**src/rtl/serdes_pkg.sv**
```systemverilog
// Shared types and helpers for the serdes serializer slice.
package serdes_pkg;

  typedef enum logic {IDLE, SEND} serdes_ser_state_t;

  // Counter width for an n-entry index; never narrower than one bit.
  function automatic int cnt_width(input int n);
    if (n <= 1) begin
      return 1;
    end else begin
      return $clog2(n);
    end
  endfunction

endpackage

```
**src/rtl/serdes_serializer_ctrl.sv**
```systemverilog
// Serializer control: IDLE/SEND FSM plus word index counter.
module serdes_serializer_ctrl
  import serdes_pkg::*;
#(
  parameter int N_SAMPLES = 8,
  parameter int CW        = cnt_width(N_SAMPLES)
) (
  input  logic          clk,
  input  logic          reset,
  input  logic          recv_val,
  input  logic          send_rdy,
  output logic          recv_rdy,
  output logic          send_val,
  output logic          load,
  output logic [CW-1:0] count
);

  localparam logic [CW-1:0] LAST_IDX = CW'(N_SAMPLES - 1);
  localparam logic [CW-1:0] ONE_IDX  = CW'(1);

  serdes_ser_state_t state_r, state_next_s;
  logic [CW-1:0]     count_r, count_next_s;
  logic              recv_rdy_s, send_val_s, load_s;

  // State and counter registers.
  always_ff @(posedge clk or negedge reset) begin
    if (!reset) begin
      state_r <= IDLE;
      count_r <= '0;
    end else begin
      state_r <= state_next_s;
      count_r <= count_next_s;
    end
  end

  // Next-state and handshake decode; the last beat reopens recv_rdy in the same cycle.
  always_comb begin
    state_next_s = state_r;
    count_next_s = count_r;
    recv_rdy_s   = 1'b0;
    send_val_s   = 1'b0;
    load_s       = 1'b0;
    case (state_r)
      IDLE: begin
        recv_rdy_s = 1'b1;
        if (recv_val) begin
          load_s       = 1'b1;
          count_next_s = '0;
          state_next_s = SEND;
        end else begin
          state_next_s = IDLE;
        end
      end
      SEND: begin
        send_val_s = 1'b1;
        if (send_rdy) begin
          if (count_r == LAST_IDX) begin
            recv_rdy_s   = 1'b1;
            count_next_s = '0;
            if (recv_val) begin
              load_s       = 1'b1;
              state_next_s = SEND;
            end else begin
              state_next_s = IDLE;
            end
          end else begin
            count_next_s = count_r + ONE_IDX;
          end
        end else begin
          count_next_s = count_r;
        end
      end
      default: begin
        state_next_s = IDLE;
        count_next_s = '0;
      end
    endcase
  end

  assign recv_rdy = recv_rdy_s & reset;
  assign send_val = send_val_s & reset;
  assign load     = load_s & reset;
  assign count    = count_r;

endmodule

```
**src/rtl/serdes_serializer.sv**
```systemverilog
// Parallel-to-serial stage: takes one N_SAMPLES-word frame, emits words index 0 first.
module serdes_serializer
  import serdes_pkg::*;
#(
  parameter int N_SAMPLES = 8,
  parameter int BIT_WIDTH = 32
) (
  input  logic                 clk,
  input  logic                 reset,
  input  logic                 recv_val,
  output logic                 recv_rdy,
  input  logic [BIT_WIDTH-1:0] recv_msg [N_SAMPLES],
  output logic                 send_val,
  input  logic                 send_rdy,
  output logic [BIT_WIDTH-1:0] send_msg
);

  generate
    if (N_SAMPLES == 1) begin : g_bypass
      logic unused_clk_rst_s;
      assign unused_clk_rst_s = clk ^ reset;
      assign recv_rdy = send_rdy;
      assign send_val = recv_val;
      assign send_msg = recv_msg[0];
    end else begin : g_ser
      localparam int CW = cnt_width(N_SAMPLES);

      logic                 load_s;
      logic                 send_val_s;
      logic [CW-1:0]        count_s;
      logic [BIT_WIDTH-1:0] frame_r [N_SAMPLES];

      serdes_serializer_ctrl #(
        .N_SAMPLES (N_SAMPLES),
        .CW        (CW)
      ) u_ctrl (
        .clk      (clk),
        .reset    (reset),
        .recv_val (recv_val),
        .send_rdy (send_rdy),
        .recv_rdy (recv_rdy),
        .send_val (send_val_s),
        .load     (load_s),
        .count    (count_s)
      );

      for (genvar i = 0; i < N_SAMPLES; i++) begin : g_word
        // Frame word register, written only on an accepted frame.
        always_ff @(posedge clk or negedge reset) begin
          if (!reset) begin
            frame_r[i] <= '0;
          end else if (load_s) begin
            frame_r[i] <= recv_msg[i];
          end else begin
            frame_r[i] <= frame_r[i];
          end
        end
      end

      assign send_val = send_val_s;
      assign send_msg = send_val_s ? frame_r[count_s] : '0;
    end
  endgenerate

endmodule

```
**config.mk**
```make
export PLATFORM = asap7
export DESIGN_NAME = serdes_serializer
export DESIGN_NICKNAME = d
export VERILOG_FILES = /design/src/rtl/serdes_pkg.sv /design/src/rtl/serdes_serializer_ctrl.sv /design/src/rtl/serdes_serializer.sv
export SDC_FILE = /design/constraint.sdc
export NUM_CORES = 1
export LEC_CHECK = 0
export CAP_MARGIN = 20
export CORE_UTILIZATION = 25
export CORNER = BC
export DETAILED_ROUTE_END_ITERATION = 16
export DONT_BUFFER_PORTS = 1
export GPL_TIMING_DRIVEN = 0
export MAX_ROUTING_LAYER = M5
export PLACE_DENSITY_LB_ADDON = 0.05
export SYNTH_ARGS = -nofsm -noshare
export SYNTH_HDL_FRONTEND = slang
export SYNTH_SLANG_ARGS = --single-unit
```
**constraint.sdc**
```tcl
# times in ps, capacitances in fF
create_clock -name clk -period 400 [get_ports clk]
set_input_delay 0 -clock clk [delete_from_list [all_inputs] [get_ports clk]]
set_output_delay 0 -clock clk [all_outputs]
set_load 10 [all_outputs]
```
======== Word level (Yosys, flattened, before mapping) ========
Index checks and enable logic that the tools add are counted.
storage, ports and cells
  bits in registers ....................... 260
  latch bits .............................. 0
  memory bits (writable) .................. 0
  bits in read-only memories .............. 0
  memories kept ........................... 0
operators by class
  add/subtract/negate cells ............... 1
  $mul .................................... 0
  div/mod/pow operators ................... 0
  order comparisons ....................... 1
  eq/ne operators ......................... 3
  shift operators ......................... 0
  multiplexer cells ....................... 19
  bitwise logic cells ..................... 5
  reductions and logical operators ........ 1
operators with widths
  kind                 number
  $bmux 32 s3          1
  $mux 32              3
  $mux 3               3
  $mux 1               8
  $pmux 1 s2           3
  $pmux 3 s2           1
  $ge 4x4->1 const B   1
  $ne 2x2->1 const B   2
  $not 3->4            1
  $add 3x1->3 const B  1
  $and 1x1->1          3
  $eq 3x3->1 const B   1
  $reduce_and 2->1     1
  $not 1->1            1

======== Logic depth before layout (Yosys ltp) ========
Gate-level depths: netlist of the first run.
  word-level depth ........................ 5
  depth in mapped cells ................... 7

======== Modules after synthesis ========
Synthesis of the first run repeated with hierarchy kept, for this count alone.
unflattened totals
  cells, all modules ...................... 1,352
  area total of the unflattened synthesis .. 195.226 um^2
modules (own cells, without submodules)
  module                  instances  cells an instance  area an instance (um^2)  seq. area each (um^2)
  serdes_serializer       1          1,324              191.450                  97.044
  serdes_serializer_ctrl  1          28                 3.776                    1.516

======== Least setup slack after synthesis of the first run ========
No wires, ideal clock.
  path kind ............................... register -> output
  start point ............................. register g_ser.u_ctrl.count_r[0], in the netlist g_ser.u_ctrl.count[0]
  end point ............................... output send_msg[20]
  data arrival time ....................... 187.2 ps
  required time ........................... 400.0 ps
  slack ................................... 212.8 ps
  cell stages (with the launch flop) ...... 8
  cells stage by stage .................... DFFASRHQNx1 BUFx3 BUFx3 BUFx2 AND2x2 AO21x1 AOI22x1 AND3x1
between the ends
  word-level cells in the longest chain between the ends .. 5
ends and longest elaborated chain
  what                                         line                          source
  start: declaration                           serdes_serializer_ctrl.sv:22  logic [CW-1:0] count_r, count_next_s;
  start signal: assignment                     serdes_serializer_ctrl.sv:32  count_r <= count_next_s;
  $not 3->4 (not written as such)              serdes_serializer.sv:61       assign send_msg = send_val_s ? frame_r[count_s] : '0;
  $bmux 32 s3                                  serdes_serializer.sv:61
  $mux 32 (not written as such) (2 in series)  serdes_serializer.sv:61
  $mux 32                                      serdes_serializer.sv:61
  end: declaration                             serdes_serializer.sv:15       output logic [BIT_WIDTH-1:0] send_msg
No other way between the ends. The select of a mux whose other input is x is not followed.

======== Worst setup path after layout of the first run ========
  start point ............................. register g_ser.u_ctrl.count_r[1], in the netlist g_ser.u_ctrl.count[1]
  end point ............................... output send_msg[13]
Same word-level chain as after synthesis.

==> impl_metrics.yaml, run 1 <==
die:
  chipWidth_um: 31.0
  dieArea_um2: 964
  fp-row-count: 107
  core_area_um2: 838
  dieHeight_um: 31.0
  initial_core_utilization_pct: 25.2
  ios: 294
synth:
  synthesis.instances: 1353
  synth_top_area_cell: "DFFASRHQNx1"
  syn_area_um2: 211
  yosysWarnings: 1
  synth-seq-cells: 260
  synth_xor_xnor_area_share_pct: 0.0760
  post_synth_num_cell_types: 26
  synth_compound_gate_area_share_pct: 26.4
  yosys.area.top_type_share_pct: 46.7
  synth_fa_ha_area_share_pct: 0
  synthTopCellsByArea: "DFFASRHQNx1, AO22x2, NOR2x1"
  synthSimpleGateAreaFrac_pct: 19.3
  ys_seq_area_share_pct: 46.7
  synthesis.area_per_instance_um2: 0.156
  synth_comb_area_leader: "compound AO/OA/AOI/OAI gates"
  yosys_most_used_dff: "DFFASRHQNx1"
  synth-async-reset-ratio_pct: 100
clock_network:
  numClockSinks: 260
  cts_tree: "built"
  root_buffer: "BUFx8"
  cts_buffers: 18
  cts.reportedPaths.clkPinSlew_ps: 19
  cts_max_path_buffers: 3
  worst_skew_pair.late_latency_ps: 67
  cts_max_level: 1
pwr:
  pwr_density_cell_nw_per_um2: 24000
  pwr-share-comb_pct: 57.2
  ir_worst_vdd_mv: 4.79
  cellLeakagePower_nw: 153
  switchingPower_mw: 2.63
  switching_share_pct: 36.4
  cell_internal_pwr_mw: 4.59
  share_clk_of_total_power_pct: 13.0
  sequentialPowerShare_pct: 29.8
cells_and_area:
  syn2layout_area_growth_pct: 42.4
  register_area_um2: 98.6
  multiInputGateArea_um2: 96.5
  filler_cell_count: 4390
  final_net_count: 2738
  final_common_cell: "BUFx2"
  drive_gt1_share_pct: 56.3
  num_antenna_cells: 0
  post_layout_nonfiller_instances: 2758
  final_cell_mix: "BUFx2, DFFASRHQNx1, TIEHIx1"
setup_path:
  timing.rr.start: "g_ser.u_ctrl.count[1]"
  timing.critical_path.from_type: "register"
  r2r_cells: 10
  r2r_setup_slack_ps: 145
  timing.critical_path.to_type: "output pin"
  worst-endpoint-arrival_ps: 311
  criticalPathCategory: "register to output pin"
  timing.critical_path.fanout_max: 10
  crit-reg2reg-capture: "g_ser.frame_r[6]"
  worst-endpoint-required_ps: 400
timing:
  hold_slack_ps: -45.0
  worst_max_slew_margin_expressed_relative_to_the_limit_pct: 50.8
  max_freq_mhz: 3220
  fin_skew_ps: 5.45
  tightest_slew_ps: 157
  final_hold_viol_count: 208
  finalSetupViolations: 0
  rsz0062_at_grt: "no"
  final-max-slew-violation-count: 0
  final_min_period_over_clock_period_pct: 77.6
  finalSetupTns_ps: 0
  final_period_minus_worst_setup_slack_ps: 311
run_status:
  failing_checks: "negative hold slack"
  run_status: "finished with violations"
route:
  drt_iter0_drc: 220
  top_layer_used: "M5"
  drc_violation_count_after_routing: 0
  vias_per_cell: 6.63
  dr_wl_m4_um: 501
  dr.pass1.iters: 4
  wirelength_m2_mm: 3.43
  wl_mm: 8.04
  detail_route.wl_per_cell_um: 2.91
  drt.antenna.violating_nets: 0
  via_count: 18300
  routed-wl-m3_mm: 3.80
global_routing:
  via_count_of_the_first_global_routing_pass: 15100
  global_route_wire_length_before_repair_mm: 10.7
  grt_overflow: 0
  grt_max_degree: 247
  track_usage_pct: 12.3
hold_path:
  holdCritPathClass: "input pin to register"
  hold_depth: 3
  whs_endpoint: "g_ser.frame_r[121]"
  min_delay_src: "recv_msg[121]"
placement:
  port_buffers: 0
  detailedPlacementHpwl_mm: 5.55
  dpl.cell_count: 1880
  final_weighted_congestion_in_routability_driven_placement: 0.603
job:
  maxCapViolCount: 0
## critical path, cell delays in order (launching register included)
cell and delay, ps:
DFFASRHQNx1 40, BUFx3 21, INVx1 27, AND2x2 23, BUFx2 21, BUFx3 28
AOI22x1 24, AND3x1 48
## sequential cells by signal, indices dropped and copies added (netlist names)
name,count
g_ser.frame_r,256
g_ser.u_ctrl.count,3
g_ser.u_ctrl.state_r,1
## area by class of cell
class / count / area share [%]
multi-input combinational: 886 / 32.1
sequential: 260 / 32.8
clock buffer: 29 / 2.53
tie: 260 / 3.79
clock inverter: 3 / 0.0874
timing repair buffer: 846 / 20.8
tap: 268 / 2.60
inverter: 71 / 1.03
buffer: 135 / 4.23
## cell usage after synthesis (all sizes together) (2+ instances only)
library cell	number
OA211	64
AOI22	32
INV	71
AND2	68
AO32	2
NOR2	258
OR2	3
NAND2	66
AO21	66
BUF	135
OR3	34
AND3	34
AO22	255
DFFASRHQN	260
## routing by layer
layer  up-vias  GRT usage [%]
M1        6698              -
M2       10600           22.9
M3         785           18.1
M4         201           2.65
M5           0           2.91
M6           0              -
M7           -              -
## kinds of logic after synthesis
| group | Yosys count |
|---|---|
| buffers and inverters | 206 |
| other | 1 |
| xor gates and xnor gates | 1 |
| DFF | 260 |
| AOI/OAI and AO/OA | 422 |
| and+or+nand+nor | 463 |
## stage by stage
step                      utilization [%]  total power, mW  area, µm²  setup slack, ps  hold WS [ps]
final                                35.9             7.21        300             89.4         -45.0
after global routing                 35.9             7.49        300             64.7         -50.7
after CTS                            31.7             6.67        266             82.4         -72.1
after detailed placement             27.5             5.23        230              159          3.58
after global placement               27.5             5.24        230              158          3.51
after floorplan                         -             4.76        222              213         -16.9
## power groups by stage
| stage | sequential, mW | clock, mW | combinational, mW |
|---|---|---|---|
| floorplan | 2.12 | 0 | 2.65 |
| global placement | 2.18 | 0 | 3.06 |
| detailed placement | 2.17 | 0 | 3.06 |
| CTS | 2.16 | 0.953 | 3.56 |
| global route | 2.18 | 0.980 | 4.33 |
| finish | 2.15 | 0.935 | 4.13 |
## how the worst max path moves through the flow
stage / to / from / slack, ps
after floorplan: send_msg[20] / g_ser.u_ctrl.count[0] / 213
after global routing: send_msg[12] / g_ser.u_ctrl.count[1] / 65
after CTS: send_msg[16] / g_ser.u_ctrl.count[1] / 82
after detailed placement: send_msg[16] / g_ser.u_ctrl.count[1] / 159
after global placement: send_msg[16] / g_ser.u_ctrl.count[1] / 158
final: send_msg[13] / g_ser.u_ctrl.count[1] / 89
## what timing repair did
item,CTS,global route
setup buffers,0,0
hold buffers,383,460
hold endpoints to repair,520,304
Note: power is estimated with default switching activity, not from simulation.
==> run 2: changes to the inputs <==
--- a/config.mk
+++ b/config.mk
@@ -5,6 +5,7 @@
 export SDC_FILE = /design/constraint.sdc
 export NUM_CORES = 1
 export LEC_CHECK = 0
+export ABC_AREA = 1
 export CAP_MARGIN = 20
 export CORE_UTILIZATION = 25
 export CORNER = BC
==> constraint.sdc (replaced) <==
# times in ps, capacitances in fF
create_clock -name clk -period 290 [get_ports clk]
set_input_delay 0 -clock clk [delete_from_list [all_inputs] [get_ports clk]]
set_output_delay 0 -clock clk [all_outputs]
set_load 10 [all_outputs]
==> impl_metrics.yaml, run 2 <==
die:
  ios: 294
  core_area_um2: 1020
  initial_core_utilization_pct: 25.2
  fp-row-count: 118
  chipWidth_um: 34.0
  dieArea_um2: 1160
  dieHeight_um: 34.0
clock_network:
  cts.reportedPaths.clkPinSlew_ps: 14
  worst_skew_pair.late_latency_ps: 69
  cts_tree: "built"
  cts_buffers: 19
  root_buffer: "BUFx8"
  cts_max_level: 1
  numClockSinks: 260
  cts_max_path_buffers: 3
route:
  wl_mm: 9.60
  detail_route.wl_per_cell_um: 2.75
  vias_per_cell: 6.28
  drc_violation_count_after_routing: 0
  drt.antenna.violating_nets: 0
  drt_iter0_drc: 246
  via_count: 21900
  dr.pass1.iters: 4
setup_path:
  timing.critical_path.fanout_max: 10
  timing.critical_path.from_type: "register"
  timing.critical_path.slowest_stage_cell: "DFFASRHQNx1"
  criticalPathCategory: "register to register"
  worst-endpoint-required_ps: 342
  delay_of_the_slowest_cell_on_the_worst_path_ps: 42
  worst-endpoint-arrival_ps: 331
  worstPathCellList: "BUFx4f -> NOR2x2 -> BUFx3 -> NAND3x1 -> AOI21x1 -> BUFx3 -> BUFx4f -> BUFx3 -> NAND3x1 -> BUFx2 -> BUFx2 -> BUFx2 -> NAND2x1"
  timing.critical_path.to_type: "register"
timing:
  final_hold_viol_count: 190
  tightest_slew_ps: 274
  rsz0062_at_grt: "yes"
  hold_slack_ps: -50.9
  max_freq_mhz: 3580
  fin_skew_ps: 5.97
  final-max-slew-violation-count: 0
  worst_max_slew_margin_expressed_relative_to_the_limit_pct: 14.2
  finalSetupViolations: 0
  final_min_period_over_clock_period_pct: 96.3
  final_period_minus_worst_setup_slack_ps: 279
hold_path:
  holdCritPathClass: "input pin to register"
cells_and_area:
  fin_area_um2: 366
  filler_cell_count: 5499
  syn2layout_area_growth_pct: 42.7
  final_cell_mix: "BUFx2, OAI21x1, INVx1"
  final_common_cell: "BUFx2"
  largest_reg_flops: 256
  final_net_count: 3437
  num_antenna_cells: 0
  max_flop_register: "g_ser.frame_r"
  post_layout_nonfiller_instances: 3484
  drive_gt1_share_pct: 42.7
pwr:
  ir_worst_vdd_mv: 5.78
  cellLeakagePower_nw: 199
  pwr_density_cell_nw_per_um2: 23600
job:
  maxCapViolCount: 0
global_routing:
  grt.m4_usage_pct: 2.06
  globalRoute.busiestLayer: "M2"
  track_usage_pct: 12.3
  global_route_wire_length_before_repair_mm: 12.8
  grt_m3_use_pct: 18.8
  via_count_of_the_first_global_routing_pass: 18000
  grt_max_degree: 149
  grt_overflow: 0
  grt_use_m2_pct: 23.4
synth:
  post_synth_num_cell_types: 22
  yosysWarnings: 1
  synthTopCellsByCount: "OAI21x1, INVx1, DFFASRHQNx1"
  synthesis.instances: 1822
  synthTopCellsByArea: "DFFASRHQNx1, NAND3x1, OAI21x1"
  synth_top_area_cell: "DFFASRHQNx1"
  yosys_most_used_dff: "DFFASRHQNx1"
  synth-seq-cells: 260
  post-synth-top-count-cell: "OAI21x1"
  yosys.area.top_type_share_pct: 38.5
  synth-async-reset-ratio_pct: 100
  synthesis.area_per_instance_um2: 0.141
  ys_seq_area_share_pct: 38.5
  syn_area_um2: 256
run_status:
  run_status: "finished with violations"
  failing_checks: "negative hold slack"
placement:
  port_buffers: 0
  placed_area_um2: 277
  detailedPlacementHpwl_mm: 7.09
  dpl.cell_count: 2379
  final_weighted_congestion_in_routability_driven_placement: 0.620
==> run 2: cell count changes in the layout (fill, tap and decap cells not counted), moves of 48 or more <==
cell     before   now
AND2x2       68    20
AO22x2      250     0
AOI21x1       1    65
BUFx2       912  1151
INVx1        71   262
NAND2x1      66   259
NAND3x1       0   257
NOR2x1      257    35
OA211x2      64     0
OAI21x1       0   333
==> run 2: logic make-up (layout without fill, tap and decap cells) <==
| logic type | Yosys count | count (layout) | share of synthesized area [%] |
|---|---|---|---|
| AOI/OAI and AO/OA | 530 | 530 | 23.5 |
| xor gates and xnor gates | 1 | 1 | 0.0626 |
| buffers and inverters | 423 | 1530 | 9.86 |
| DFF | 260 | 260 | 38.5 |
| other | 1 | 260 | 0.0171 |
| and+or+nand+nor | 607 | 607 | 28.1 |
==> run 2: per-layer routing <==
layer / wire length (µm) / vias to the layer above
M7: 0 / -
M6: 0 / 0
M5: 277 / 0
M4: 526 / 192
M3: 4640 / 821
M2: 4150 / 12600
M1: - / 8311
==> run 2: worst paths after layout <==
kind	from	to	slack (ps)	depth (start not counted)
worst max-delay path	g_ser.u_ctrl.count[1]	g_ser.frame_r[178]	11	13
worst min-delay path	recv_msg[109]	g_ser.frame_r[109]	-51	3
worst max register to register	g_ser.u_ctrl.count[1]	g_ser.frame_r[178]	11	13
worst min register to register	g_ser.frame_r[213]	g_ser.frame_r[213]	44	3
max in group asynchronous	reset	g_ser.frame_r[238]	149	6
min in group asynchronous	reset	g_ser.frame_r[218]	-0.5	5
==> run 2: worst max-delay path, delay by kind of cell (launching register included) <==
family / cells / cell delay (ps)
flops: 1 / 42
compound gates: 1 / 9
buf+inv: 8 / 154
simple gates: 4 / 44
==> run 2: repair_timing <==
item                       in CTS  in global routing
pin swaps                       9                  7
gates resized for setup        48                 14
setup endpoints to repair      32                 31
hold buffers                  486                583
setup buffers                   3                  0
hold endpoints to repair      375                348
==> run 2: report_power, final <==
part | total, mW | switching [mW] | internal [mW]
Clock | 1.22 | 0.547 | 0.674
Combinational | 4.81 | 2.95 | 1.86
Sequential | 2.61 | 0.369 | 2.24
==> run 2: area by class of cell <==
class,instances,area [µm²],share of cell area [%]
Timing Repair Buffer,1076,79.8,21.8
Inverter,266,11.8,3.21
Tie cell,260,11.4,3.11
Clock buffer,30,7.09,1.94
Tap cell,296,8.63,2.36
Buffer,156,14.0,3.84
Multi-Input combinational cell,1138,134,36.7
Clock inverter,2,0.175,0.0478
Sequential cell,260,98.6,27.0
==> run 2: metrics by stage <==
stage	setup TNS (ps)	hold WS (ps)	power [mW]	util (%)	setup WS [ps]
after global placement	-119	6.87	6.48	27.1	-13.8
after CTS	-67.5	-68.3	8.33	31.6	-6.54
final	0	-50.9	8.64	35.9	10.9
after detailed placement	-1776	6.93	6.53	27.2	-30.4
after global routing	-11.3	-57.0	9.00	35.9	-3.93
after floorplan	0	-16.9	5.82	-	94.8
